<file path="src/rtl/sha2_msg_sched.sv">
// SHA-2 message-schedule engine: loads a 16-word block, then streams W[0..ROUNDS-1]
// over a valid/ready port. WORD_W=32 selects SHA-256, WORD_W=64 selects SHA-512.
module sha2_msg_sched #(
  parameter  int WORD_W = 32,
  localparam int ROUNDS = (WORD_W == 64) ? 80 : 64,
  localparam int T_W    = 7
) (
  input  logic              clk,
  input  logic              rst,
  input  logic              flush_i,
  input  logic              m_valid_i,
  input  logic [WORD_W-1:0] m_i,
  output logic              m_ready_o,
  output logic              wt_valid_o,
  input  logic              wt_ready_i,
  output logic [WORD_W-1:0] wt_o,
  output logic [T_W-1:0]    t_o,
  output logic              last_o,
  output logic              busy_o
);

  generate
    if (WORD_W != 32 && WORD_W != 64) begin : g_bad_width
      $error("sha2_msg_sched: WORD_W must be 32 or 64");
    end
  endgenerate

  localparam int S0_A = (WORD_W == 64) ? 1  : 7;
  localparam int S0_B = (WORD_W == 64) ? 8  : 18;
  localparam int S0_C = (WORD_W == 64) ? 7  : 3;
  localparam int S1_A = (WORD_W == 64) ? 19 : 17;
  localparam int S1_B = (WORD_W == 64) ? 61 : 19;
  localparam int S1_C = (WORD_W == 64) ? 6  : 10;
  localparam logic [T_W-1:0] T_LAST = T_W'(ROUNDS - 1);

  typedef enum logic {
    ST_LOAD = 1'b0,
    ST_RUN  = 1'b1
  } state_e;

  state_e            state_q;
  logic [4:0]        lc_q;
  logic [T_W-1:0]    t_q;
  logic [WORD_W-1:0] r_q [16];
  logic              m_ready_q;
  logic              wt_valid_q;
  logic [WORD_W-1:0] w_new_d;

  function automatic logic [WORD_W-1:0] rotr(input logic [WORD_W-1:0] x, input int n);
    return (x >> n) | (x << (WORD_W - n));
  endfunction

  function automatic logic [WORD_W-1:0] sig0(input logic [WORD_W-1:0] x);
    return rotr(x, S0_A) ^ rotr(x, S0_B) ^ (x >> S0_C);
  endfunction

  function automatic logic [WORD_W-1:0] sig1(input logic [WORD_W-1:0] x);
    return rotr(x, S1_A) ^ rotr(x, S1_B) ^ (x >> S1_C);
  endfunction

  // Next schedule word from the sliding window: r[0]=W[t], r[1]=W[t+1], r[9]=W[t+9], r[14]=W[t+14].
  always_comb begin
    w_new_d = r_q[0] + sig0(r_q[1]) + r_q[9] + sig1(r_q[14]);
  end

  // Control FSM with registered handshake outputs; flush outranks both handshakes.
  always_ff @(posedge clk) begin
    if (rst) begin
      state_q    <= ST_LOAD;
      lc_q       <= 5'd0;
      t_q        <= '0;
      m_ready_q  <= 1'b0;
      wt_valid_q <= 1'b0;
      for (int i = 0; i < 16; i++) r_q[i] <= '0;
    end else if (flush_i) begin
      state_q    <= ST_LOAD;
      lc_q       <= 5'd0;
      t_q        <= '0;
      m_ready_q  <= 1'b1;
      wt_valid_q <= 1'b0;
    end else begin
      case (state_q)
        ST_LOAD: begin
          m_ready_q  <= 1'b1;
          wt_valid_q <= 1'b0;
          if (m_valid_i && m_ready_q) begin
            for (int i = 0; i < 15; i++) r_q[i] <= r_q[i+1];
            r_q[15] <= m_i;
            if (lc_q == 5'd15) begin
              lc_q       <= 5'd0;
              t_q        <= '0;
              state_q    <= ST_RUN;
              m_ready_q  <= 1'b0;
              wt_valid_q <= 1'b1;
            end else begin
              lc_q <= lc_q + 5'd1;
            end
          end
        end
        ST_RUN: begin
          if (wt_ready_i) begin
            for (int i = 0; i < 15; i++) r_q[i] <= r_q[i+1];
            r_q[15] <= w_new_d;
            if (t_q == T_LAST) begin
              t_q        <= '0;
              state_q    <= ST_LOAD;
              m_ready_q  <= 1'b1;
              wt_valid_q <= 1'b0;
            end else begin
              t_q <= t_q + T_W'(1);
            end
          end
        end
        default: begin
          state_q    <= ST_LOAD;
          lc_q       <= 5'd0;
          t_q        <= '0;
          m_ready_q  <= 1'b0;
          wt_valid_q <= 1'b0;
        end
      endcase
    end
  end

  assign m_ready_o  = m_ready_q;
  assign wt_valid_o = wt_valid_q;
  assign wt_o       = r_q[0];
  assign t_o        = t_q;
  assign last_o     = wt_valid_q && (t_q == T_LAST);
  assign busy_o     = (state_q != ST_LOAD) || (lc_q != 5'd0);

endmodule
</file>
<file path="config.mk">
export PLATFORM = ihp-sg13g2
export DESIGN_NAME = sha2_msg_sched
export DESIGN_NICKNAME = d
export VERILOG_FILES = /design/src/rtl/sha2_msg_sched.sv
export SDC_FILE = /design/constraint.sdc
export NUM_CORES = 1
export LEC_CHECK = 0
export BUFFER_PORTS_ARGS = -buffer_cell sg13g2_buf_1
export CORE_ASPECT_RATIO = 0.8
export CORE_MARGIN = 30
export CORE_UTILIZATION = 48
export DETAILED_ROUTE_END_ITERATION = 16
export GPL_TIMING_DRIVEN = 0
export PLACE_DENSITY = 0.66
export REMOVE_ABC_BUFFERS = 1
export SYNTH_ARGS = -nofsm -noshare
export SYNTH_HDL_FRONTEND = slang
export SYNTH_SLANG_ARGS = --single-unit
</file>
<file path="constraint.sdc">
create_clock -name clk -period 5 [get_ports clk]
set_input_delay 0 -clock clk [delete_from_list [all_inputs] [get_ports clk]]
set_output_delay 0 -clock clk [all_outputs]
set_load 0.05 [all_outputs]
</file>
[Yosys cells after proc, flatten, opt, wreduce, memory -nomap -nowiden]
Memory sizes are Yosys's and may differ from the RTL's.
Cells that the tools add are included.
Word-level totals
  flip-flop bits (word level): 15
  memory bits (writable): 512
  input bits: 37
  output and inout bits: 43
  memories kept: 1
Cells by class
  $add $sub $neg: 5
  equal/unequal tests: 8
  mux-type cells: 64
  bitwise logic cells: 41
  reductions and logical operators: 9
Memories
  r_q: depth 16, width 32, rd ports 16, clocked after memory_dff 0, wr ports 16, RTL line 44  | logic [WORD_W-1:0] r_q [16];
Operator list (number)
  2-to-1 mux 32 bit: 32
  adder 32 bit: 3
  bitwise XOR 32 bit: 2
  bitwise OR 1 bit: 32
  bitwise OR 13 x 32 -> 32 bit: 1
  bitwise OR 14 x 32 -> 32 bit: 1
  bitwise OR 15 x 32 -> 32 bit: 1
  bitwise OR 25 x 32 -> 32 bit: 1
  bitwise XOR 32 x 22 -> 32 bit: 1
  bitwise XOR 32 x 29 -> 32 bit: 1
  2-to-1 mux 7 bit: 4
  2-to-1 mux 1 bit: 23
  one-hot mux 7 bit (2 select lines): 1
  adder 7 x 1 -> 7 bit (second input constant): 1
  == test 7 x 6 -> 1 bit (second input constant): 1
  inequality test 2 bit (second input constant): 3
  one-hot mux 1 bit (2 select lines): 3
  AND reduction 2 bit: 3
  adder 5 x 1 -> 5 bit (second input constant): 1
  == test 5 x 4 -> 1 bit (second input constant): 1
  2-to-1 mux 5 bit: 1
  nonzero test 5 bit: 1
  inequality test 3 x 2 -> 1 bit (second input constant): 1
  inequality test 3 bit (second input constant): 1
  other kinds (6): 7

[Depth between registers and ports, before layout]
Gate-level depths: netlist of run 1.
  depth in word-level cells: 8
  mapped depth: 28
  gate-level depth less buffers: 19

[Worst setup path after synthesis of run 1]
Ideal clock, no wire load.
  path type: register to register
  start point: memory r_q[14][4], in the netlist r_q[7][4]
  end point: memory r_q[15][30], in the netlist r_q[7][62]
  arrival time: 3047 ps
  setup slack: 1829 ps
  stages on the path, launching flop included: 27
  period minus slack after synthesis: 3171 ps
  cell sequence: dfrbpq_1 > buf_8 > xnor2_1 > xnor2_1 > a21oi_2 > or4_1 > o21ai_1 > buf_8 > a221oi_1 > buf_4 > a221oi_1 > buf_2 > a21o_2 > nand4_1 > a221oi_1 > a221oi_1 > o21ai_1 > buf_2 > or2_2 > buf_8 > o21ai_1 > buf_4 > nor4_2 > o21ai_1 > a221oi_1 > xnor2_1 > o21ai_1
RTL lines (RTL line)
  start: declaration: 44

==> metrics.md, run 1 <==
| Metric | Value |
|---|---|
| R2r setup slk | `0.56 ns` |
| # rows | `~80` |
| Area contributors post-synth | `dfrbpq_1 (49%), o21ai_1 (10%), nand2b_1 (8.5%)` |
| N_diodes | `0` |
| Hold Slack | `0.249 ns` |
| Distinct cells, synth | `39` |
| Largest net degree at the start of global routing | `17` |
| Synth Warn # | `1` |
| CP Class | `flip-flop to flip-flop` |
| Seq/Total Area, Yosys | `between 40% and 50%` |
| Routability cong. | `a little under 0.5` |
| Lkg Pwr | `roughly 3300 nW` |
| Peak Freq | `approximately 230 MHz` |
| First-pass GRT wire length | `~160000 um` |
| Post-DRT Antenna Nets | `0` |
| Die Wd | `~430 um` |
| Vias per cell | `5.58` |
| Hold path depth | `4` |
| # fillers | `just under 6000` |
| Crit path DAT | `between 4 and 5 ns` |
| Pwr Density | `166 nW/um^2` |
| Post-CTS Setup Repair Bufs | `0` |
| Clock tree buffer depth | `3` |
| Nets | `4117` |
| Register Area | `approximately 26000 um^2` |
| Vias in the first global route | `between 20000 and 25000` |
| Reg2Reg Depth | `19` |
| Cell taking the most area after synthesis | `dfrbpq_1` |
| Antenna violations before repair | `0` |
| Clk slew on worst S/H paths | `0.03 ns` |
| All-Layer GR Usage | `roughly 8.5%` |
| Cell with the most instances after synthesis | `o21ai_1` |
| Dpl hpwl | `78900 um` |
| Gate Count Post-Synth | `~3500` |
| Failing checks | `fanout limit` |
| Share of layout cells above drive strength 1 | `2.83%` |
| Post-route DRC | `0` |
| # clock sinks | `about 530` |
| CP Max Fanout | `8` |
| Syn Area/Cell | `approximately 15 um^2` |
| Worst hold path type | `primary input to flip-flop` |
| Status | `complete, but fails checks` |
| RSZ-0062 raised after global routing | `false` |
| Port Buf Inserts | `79` |
| DR vias | `about 23000` |
| Period utilization | `between 80% and 90%` |
| #FFs+latches synth | `527` |
| Hold Path Sink | `lc_q[4]` |
| P&R area growth vs syn | `15.4%` |
| Worst skew pair latency | `~0.33 ns` |
| Hold Startpoint | `flush_i` |
| Die Ht | `between 300 and 400 um` |
| I/O pin count | `80` |
| 1st-iter DRT viols | `between 900 and 1000` |
| Slew at the pin with the worst max-slew slack | `roughly 0.52 ns` |
| Final hold vios | `0` |
| CP Capture Type | `flip-flop` |
| Area of the multi-input gates | `23500 um^2` |
| Max-fanout violation count | `1` |
| Util after Layout | `55.9%` |
| Core area | `~110000 um^2` |
| Post-DP Area | `around 56000 um^2` |
| Rel. slew slack | `slightly below 80%` |
| Starting Density | `about 48%` |
| Skew final | `approximately 0.0091 ns` |
| Final WL | `around 100000 um` |
| Share of the synthesized area in the top cell type | `between 40% and 50%` |
| CP Launch Type | `flip-flop` |
| Cell Area, Synth | `53000 um^2` |
| Root Driver | `buf_16` |
| Fin area | `~60000 um^2` |
| Router iterations before antenna repair | `5` |
| Final std cells w/o fill | `around 4000` |
| Die area | `154000 um^2` |
| CTS tree | `done` |
| Max IR drop VDD | `4.41 mV` |
| Tmin final | `4.44 ns` |
| FF-to-FF End | `r_q[7][62]` |
| Post-synth top flop | `dfrbpq_1` |
| Placed insts | `about 4000` |
| Reg2reg start | `r_q[0][51]` |
| Worst EP required | `5.20 ns` |
| Gr ovfl total | `0` |
| Tap cells | `0` |
| Max-Cap Viols | `0` |
| CTS Buf Count | `83` |
| H-tree levels | `4` |
| DR WL/cell | `~25 um` |
| Top cells by count, synth | `o21ai_1 (592), nand2_1 (563), dfrbpq_1 (527)` |
| Setup violations, final | `0` |
| Pins over their slew limit | `0` |
## layout make-up
type / count / area share (%)
clock buffers: 97 / 7.20
clock inverters: 1 / 0.00890
inverters: 43 / 0.383
multi-input cells: 2485 / 38.5
flip-flops and latches: 527 / 42.2
tie cells: 527 / 6.26
repair buffers: 413 / 5.44
## registers in the layout, indices dropped and copies added, names as in the netlist
name,count
t_o,7
lc_q,5
r_q,512
state_q,1
m_ready_o,1
wt_valid_o,1
## cell usage in the layout (no fill, tap or decap), drive strengths merged, types with 5 or more instances in the layout
cell         instances
o21ai              592
inv                 44
nand3b               9
xnor2              228
a21oi               92
and2                34
nor3                45
nor2               119
nand3               36
or2                 33
nand4                5
nor2b                8
xor2                40
and3                16
a22oi               41
nand2              564
tiehi              527
dfrbpq             527
a21o                62
a221oi              30
nor4                14
dlygate4sd3         36
or3                 13
nand2b             496
buf                474
## worst max path at each step
| stage | slack, ns | endpoint | from | depth (start not counted) |
|---|---|---|---|---|
| after floorplan | -15.95 | r_q[0][0] | m_ready_o | 3 |
| final | 0.56 | r_q[7][62] | r_q[0][51] | 19 |
| after CTS | 0.57 | r_q[7][62] | r_q[0][51] | 19 |
| after global routing | 0.14 | r_q[7][62] | r_q[0][51] | 19 |
| after global placement | -29.31 | r_q[4][27] | rst | 5 |
| after detailed placement | 0.59 | r_q[7][62] | r_q[0][51] | 19 |
## per-stage QoR
stage / setup TNS, ns / power (mW) / worst slack, ns
after floorplan: -7374.96 / 5.92 / -15.95
after global placement: - / 6.38 / -29.31
after detailed placement: 0 / 6.02 / 0.590
after CTS: 0 / 10.2 / 0.567
after global routing: 0 / 10.4 / 0.144
final: 0 / 10.2 / 0.559
## cell families after synthesis
logic type	count (synthesis)	synth area share [%]
other	1	0.0137
buffers and inverters	446	6.86
multiplexers	2	0.0685
AO/OA/AOI/OAI	817	14.9
flip-flops	527	48.7
XOR/XNOR	268	7.34
AND/OR/NAND/NOR	1398	22.1
## critical path: stages, from the launching register on
cell and delay [ns]:
dfrbpq_1 0.21, buf_1 0.23, xnor2_1 0.22, xnor2_1 0.30, xnor2_1 0.25, nand3_1 0.16
nand3b_1 0.08, a21oi_1 0.09, o21ai_1 0.31, a221oi_1 0.33, a21o_1 0.27, a221oi_1 0.49
o21ai_1 0.23, or2_2 0.23, o21ai_1 0.27, nor4_2 0.10, o21ai_1 0.16, a221oi_1 0.15
xnor2_1 0.14, o21ai_1 0.08
## report_power, final
part	internal [mW]	switching, mW
Combinational	0.111	0.157
Clock	2.81	1.35
Sequential	5.72	0.00394
## metal layers
metal | global-route usage (%) | routed length [um]
Metal2 | 19.6 | 51900
Metal5 | 0 | 14
Metal4 | 0.296 | 3080
Metal3 | 14.6 | 47400
## repair_timing
action | CTS | global route
endpoints found under the hold margin | 41 | 0
resized for setup | 0 | 0
hold buffers | 36 | 0
Power figures use the tool's default switching activity.
==> run 2: changes to the inputs <==
--- a/config.mk
+++ b/config.mk
@@ -11,6 +11,7 @@
 export CORE_UTILIZATION = 48
 export DETAILED_ROUTE_END_ITERATION = 16
 export GPL_TIMING_DRIVEN = 0
+export MAX_ROUTING_LAYER = Metal4
 export PLACE_DENSITY = 0.66
 export REMOVE_ABC_BUFFERS = 1
 export SYNTH_ARGS = -nofsm -noshare
==> run 2 against run 1 <==
The run still ends with fanout limit unresolved. Worst hold slack improved by 0.00065 ns. Clock power about the same. Clock skew up 0.0010 ns. Power is essentially flat. Sequential cell count stayed put. First-iteration DRC count shrank 3.3%. Global-route usage is 3.2 points higher. Non-clock buffer count did not move. Via count down 0.56%. Critical path type unchanged. Largest cell class unchanged. Highest routed layer is now Metal4.
==> metrics.md, run 2 (same netlist as run 1, synthesis figures left out) <==
| Metric | Value |
|---|---|
| Commonest non-fill, non-tap cell in the layout | `o21ai_1` |
| Psw | `1.51 mW (about the same)` |
| Resize count post-CTS | `0 (unchanged)` |
| DR WL/cell | `25.0 um (about the same)` |
| Hold Slack | `0.250 ns (+0.000645 ns)` |
| Largest delay share family, worst path | `compound AO/OA/AOI/OAI gates` |
| Net Sw Frac | `14.9% (about the same)` |
| Max-fanout violation count | `1 (unchanged)` |
| Crit path DAT | `4.53 ns (-0.11 ns)` |
| Rel. slew slack | `81.5% (+2.1 points)` |
| Final hold vios | `0 (unchanged)` |
| Die Ht | `357 um (unchanged)` |
| CP Max Fanout | `8 (unchanged)` |
| Failing checks | `fanout limit` |
| Slew at the pin with the worst max-slew slack | `0.464 ns (-0.0536 ns)` |
| Worst setup margin | `0.667 ns (+0.108 ns)` |
| Critical path buffers and inverters | `1 (unchanged)` |
| Status | `complete, but fails checks` |
| P&R area growth vs syn | `15.4% (unchanged)` |
| Pwr Density | `166 nW/um^2 (about the same)` |
| CP Class | `flip-flop to flip-flop` |
| Tap cells | `0 (unchanged)` |
| Area of the multi-input gates | `23500 um^2 (unchanged)` |
| CP Capture Type | `flip-flop` |
| Register Area | `25800 um^2 (unchanged)` |
| Gr ovfl total | `0 (unchanged)` |
| Vias per cell | `5.55 (-0.56%)` |
| Root Driver | `buf_16` |
| Dpl hpwl | `78900 um (unchanged)` |
| Post-route DRC | `0 (unchanged)` |
| Starting Density | `48.4% (unchanged)` |
| Clock tree buffer depth | `3 (unchanged)` |
| Largest stage delay, worst path | `0.45 ns (-0.04 ns)` |
| Int Power | `8.65 mW (about the same)` |
| Die area | `154000 um^2 (unchanged)` |
| Period utilization | `86.7% (-2.2 points)` |
| 1st-iter DRT viols | `961 (-3.3%)` |
| Clk pwr share | `41.0% (about the same)` |
| Clk slew on worst S/H paths | `0.03 ns (about the same)` |
| Max IR drop VDD | `4.42 mV (+0.19%)` |
| RSZ-0062 raised after global routing | `false` |
| Routability cong. | `0.606 (+23%)` |
| Peak Freq | `231 MHz (+2.5%)` |
| Hold path depth | `4 (unchanged)` |
| Total Power | `10.2 mW (about the same)` |
| Vias in the first global route | `23361 (+0.85%)` |
| Worst hold path type | `primary input to flip-flop` |
| Max-Cap Viols | `0 (unchanged)` |
| Reg2Reg Depth | `19 (unchanged)` |
| Port Buf Inserts | `79 (unchanged)` |
| Worst skew pair latency | `0.33 ns (about the same)` |
| Final WL | `102000 um (about the same)` |
| CTS Buf Count | `83 (unchanged)` |
| I/O pin count | `80 (unchanged)` |
| Core area | `109000 um^2 (unchanged)` |
| Biggest register | `r_q` |
| N_diodes | `0 (unchanged)` |
| Worst path most repeated cell | `o21ai_1` |
| Die Wd | `432 um (unchanged)` |
| Lkg Pwr | `3340 nW (unchanged)` |
| Post-DRT Antenna Nets | `0 (unchanged)` |
| # clock sinks | `527 (unchanged)` |
| All-Layer GR Usage | `11.7% (+3.2 points)` |
| First-pass GRT wire length | `156000 um (+0.12%)` |
| Largest net degree at the start of global routing | `17 (unchanged)` |
| Dpl ws | `0.590 ns (unchanged)` |
| H-tree levels | `4 (unchanged)` |
| Max reg flops | `512 (unchanged)` |
| Pins over their slew limit | `0 (unchanged)` |
| Seq pwr share | `56.3% (about the same)` |
| Nets | `4117 (unchanged)` |
| CTS tree | `done` |
| Setup violations, final | `0 (unchanged)` |
| Post-DP Area | `56100 um^2 (unchanged)` |
| Fin area | `61100 um^2 (unchanged)` |
| Antenna violations before repair | `0 (unchanged)` |
| Slowest CP cell | `a221oi_1` |
| CP Depth | `19 (unchanged)` |
| Share of layout cells above drive strength 1 | `2.83% (unchanged)` |
| # fillers | `5959 (unchanged)` |
| Tmin final | `4.33 ns (-0.108 ns)` |
| Router iterations before antenna repair | `5 (unchanged)` |
| # rows | `78 (unchanged)` |
| Worst EP required | `5.20 ns (about the same)` |
| CP cell instances | `buf_1 > xnor2_1 > xnor2_1 > xnor2_1 > nand3_1 > nand3b_1 > a21oi_1 > o21ai_1 > a221oi_1 > a21o_1 > a221oi_1 > o21ai_1 > or2_2 > o21ai_1 > nor4_2 > o21ai_1 > a221oi_1 > xnor2_1 > o21ai_1` |
| CP Launch Type | `flip-flop` |
| DR vias | `22709 (-0.56%)` |
| Skew final | `0.0101 ns (+0.00104 ns)` |
| Combinational power share | `2.6% (about the same)` |
| Commonest cells after routing, fill and taps aside | `o21ai_1 (592), nand2_1 (563), dfrbpq_1 (527), tiehi (527), nand2b_1 (495)` |
## run 2: cell type report
cell class / count / share of cell area, %
clock inverter: 1 / 0.00890
multi-input combinational: 2485 / 38.5
inverter: 43 / 0.383
clock buffer: 97 / 7.20
timing repair buffer: 413 / 5.44
tie: 527 / 6.26
sequential: 527 / 42.2
## run 2: routing by layer
layer	vias to the layer above	track usage, %	wire, um	part of all wire, %
Metal1	12393	-	-	-
Metal2	10029	19.5	52100	51
Metal3	287	14.6	47300	46
Metal4	0	0.329	2890	2.8
Metal5	-	-	0	0
## run 2: power groups by stage
stage | registers, mW | logic, mW | clock network [mW]
4_1_cts | 5.72 | 0.263 | 4.20
5_1_grt | 5.72 | 0.298 | 4.36
3_3_place_gp | 5.77 | 0.612 | 0
6_report | 5.73 | 0.268 | 4.17
3_5_place_dp | 5.77 | 0.245 | 0
2_1_floorplan | 5.77 | 0.147 | 0
## run 2: path summary, 6_finish.rpt
kind	start	end	slack [ns]
setup / recovery	r_q[0][51]	r_q[7][62]	0.67
hold / removal	flush_i	lc_q[4]	0.25
setup reg to reg	r_q[0][51]	r_q[7][62]	0.67
hold reg to reg	r_q[1][14]	r_q[0][46]	0.28
## run 2: stage by stage
step	instances	TNS, ns	util, %
floorplan	3582	-7374.96	-
global placement	3661	-	49.3
detailed placement	3959	0	51.3
CTS	4093	0	55.9
global route	4093	0	55.9
finish	4093	0	55.9
## run 2: timing repair
item                      CTS  global route
hold buffers               36             0
hold endpoints to repair   41             0
setup buffers               0             0
## run 2: tightest hold or removal path: stages
cell and delay, ns:
dlygate4sd3_1 0.35, buf_1 0.09, nor2_1 0.04, and3_1 0.07
==> run 3: changes to the inputs <==
--- a/config.mk
+++ b/config.mk
@@ -6,7 +6,6 @@
 export NUM_CORES = 1
 export LEC_CHECK = 0
 export BUFFER_PORTS_ARGS = -buffer_cell sg13g2_buf_1
-export CORE_ASPECT_RATIO = 0.8
 export CORE_MARGIN = 30
 export CORE_UTILIZATION = 48
 export DETAILED_ROUTE_END_ITERATION = 16
==> run 3 against run 2 <==
The flow still finishes with violations (fanout limit). Critical path depth unchanged. Non-clock buffer count up 4. Clock skew rose by 0.00067 ns. Cell count about the same. Sequential cell count did not move. Combinational power hardly changed. Critical path type unchanged. Register-to-register slack barely moved. Sequential share of layout area hardly changed. Global-route usage fell by 0.11 points. Worst setup slack improved by 0.013 ns.
==> metrics.md, run 3 (same netlist as run 1, synthesis figures left out) <==
| Metric | Value |
|---|---|
| # clock sinks | `527 (unchanged)` |
| Router iterations before antenna repair | `5 (unchanged)` |
| Int Power | `8.65 mW (about the same)` |
| Max IR drop VDD | `9.02 mV (+100%)` |
| CTS tree | `done` |
| Combinational power share | `2.7% (about the same)` |
| Port Buf Inserts | `79 (unchanged)` |
| Pwr Density | `166 nW/um^2 (-0.22%)` |
| Nets | `4121 (+0.097%)` |
| Tmin final | `4.32 ns (-0.0127 ns)` |
| Lkg Pwr | `3300 nW (-1.0%)` |
| Max reg flops | `512 (unchanged)` |
| CP Class | `flip-flop to flip-flop` |
| Worst skew pair latency | `0.34 ns (about the same)` |
| DR WL/cell | `24.7 um (-1.3%)` |
| Post-CTS Setup Repair Bufs | `0 (unchanged)` |
| All-Layer GR Usage | `11.6% (-0.11 points)` |
| Core area | `109000 um^2 (-0.29%)` |
| # fillers | `5978 (+0.32%)` |
| Biggest register | `r_q` |
| Setup TNS | `0 ns (unchanged)` |
| Net Sw Frac | `14.7% (-0.15 points)` |
| Antenna violations before repair | `0 (unchanged)` |
| Pins over their slew limit | `0 (unchanged)` |
| Psw | `1.49 mW (-1.2%)` |
| R2r setup slk | `0.68 ns (about the same)` |
| Hold Startpoint | `flush_i` |
| H-tree levels | `4 (unchanged)` |
| Largest net degree at the start of global routing | `17 (unchanged)` |
| Skew final | `0.0108 ns (+0.000667 ns)` |
| Starting Density | `48.6% (+0.14 points)` |
| Placed insts | `3963 (+0.10%)` |
| Tap cells | `0 (unchanged)` |
| Failing checks | `fanout limit` |
| Util after Layout | `56.1% (+0.19 points)` |
| P&R area growth vs syn | `15.4% (about the same)` |
| First-pass GRT wire length | `154000 um (-1.2%)` |
| Dpl hpwl | `78600 um (-0.34%)` |
| Die Wd | `392 um (-9.1%)` |
| Rel. slew slack | `79.2% (-2.3 points)` |
| Hold path depth | `4 (unchanged)` |
| 1st-iter DRT viols | `1126 (+17%)` |
| Commonest cells after routing, fill and taps aside | `o21ai_1 (592), nand2_1 (563), dfrbpq_1 (527), tiehi (527), nand2b_1 (495)` |
| Seq pwr share | `56.4% (about the same)` |
| RSZ-0062 raised after global routing | `false` |
| # rows | `87 (+12%)` |
| Dpl ws | `0.704 ns (+0.114 ns)` |
| Hold Slack | `0.245 ns (-0.00504 ns)` |
| Max-fanout violation count | `1 (unchanged)` |
| Clock tree buffer depth | `3 (unchanged)` |
| Clk pwr share | `40.9% (about the same)` |
| Setup violations, final | `0 (unchanged)` |
| Final WL | `101000 um (-1.2%)` |
| DR vias | `22718 (+0.040%)` |
| Vias per cell | `5.55 (about the same)` |
| Peak Freq | `231 MHz (+0.29%)` |
| Reg2reg start | `r_q[7][18]` |
| Fin area | `61200 um^2 (about the same)` |
| Worst EP required | `5.21 ns (about the same)` |
| Die Ht | `392 um (+9.8%)` |
| Worst setup margin | `0.679 ns (+0.0127 ns)` |
| Worst hold path type | `primary input to flip-flop` |
| CP Launch Type | `flip-flop` |
| Status | `complete, but fails checks` |
| Period utilization | `86.4% (-0.25 points)` |
| Slew at the pin with the worst max-slew slack | `0.521 ns (+0.0573 ns)` |
| Crit path DAT | `4.53 ns (about the same)` |
| Gr ovfl total | `0 (unchanged)` |
| N_diodes | `0 (unchanged)` |
| Routability cong. | `0.609 (+0.61%)` |
| Root Driver | `buf_16` |
| Die area | `154000 um^2 (-0.16%)` |
| Post-DRT Antenna Nets | `0 (unchanged)` |
| Hold Path Sink | `lc_q[4]` |
| CTS Buf Count | `83 (unchanged)` |
| Post-DP Area | `56200 um^2 (about the same)` |
| CP Capture Type | `flip-flop` |
| Vias in the first global route | `23008 (-1.5%)` |
| FF-to-FF End | `r_q[7][62]` |
| Max-Cap Viols | `0 (unchanged)` |
| Final hold vios | `0 (unchanged)` |
| Post-route DRC | `0 (unchanged)` |
| Commonest non-fill, non-tap cell in the layout | `o21ai_1` |
| CP Max Fanout | `6 (-2)` |
| Share of layout cells above drive strength 1 | `2.83% (about the same)` |
| Clk slew on worst S/H paths | `0.03 ns (about the same)` |
| Total Power | `10.1 mW (-0.17%)` |
| Final std cells w/o fill | `4097 (+0.098%)` |
| I/O pin count | `80 (unchanged)` |
| Reg2Reg Depth | `19 (unchanged)` |
-- run 3: final cells by class --
| cell class | instances | area [um^2] | area share [%] |
|---|---|---|---|
| Clock buffer | 97 | 4400 | 7.19 |
| Multi-Input combinational cell | 2485 | 23500 | 38.5 |
| Timing Repair Buffer | 417 | 3350 | 5.48 |
| Inverter | 43 | 234 | 0.383 |
| Sequential cell | 527 | 25800 | 42.2 |
| Clock inverter | 1 | 5.44 | 0.00890 |
| Tie cell | 527 | 3820 | 6.25 |
-- run 3: worst max-delay path by stage --
stage,start,endpoint,slack [ns]
floorplan,m_ready_o,r_q[0][0],-15.95
CTS,r_q[0][51],r_q[7][62],0.65
global placement,rst,r_q[4][3],-30.48
finish,r_q[7][18],r_q[7][62],0.68
detailed placement,r_q[0][51],r_q[7][62],0.70
global route,r_q[0][53],r_q[7][63],0.28
-- run 3: critical path: stages (launching register included) --
cell	delay, ns
dfrbpq_1	0.36
xnor2_1	0.23
xnor2_1	0.23
xor2_1	0.16
xnor2_1	0.19
nand3_1	0.15
nand3b_1	0.08
a21oi_1	0.10
o21ai_1	0.28
a221oi_1	0.30
a21o_1	0.25
a221oi_1	0.48
o21ai_1	0.25
or2_2	0.25
o21ai_1	0.28
nor4_2	0.11
o21ai_1	0.15
a221oi_1	0.13
xnor2_1	0.12
o21ai_1	0.08
-- run 3: power by group through the flow --
stage	registers (mW)	clock network [mW]	logic [mW]
6_report	5.73	4.15	0.270
3_5_place_dp	5.77	0	0.246
4_1_cts	5.72	4.19	0.264
3_3_place_gp	5.77	0	0.609
5_1_grt	5.72	4.35	0.299
2_1_floorplan	5.77	0	0.147
-- run 3: repair_timing --
item / in CTS / in global routing
gates resized for setup: 0 / 0
hold buffers: 36 / 0
hold endpoints to repair: 41 / 0
setup endpoints to repair: 0 / 0
-- run 3: routing by layer --
layer / share of wire [%] / wire [um] / GRT usage (%) / up-vias
Metal5: 0 / 0 / - / -
Metal2: 51 / 52000 / 19.8 / 9967
Metal4: 2.9 / 2910 / 0.180 / 0
Metal3: 46 / 46100 / 14.2 / 343
Metal1: - / - / - / 12408
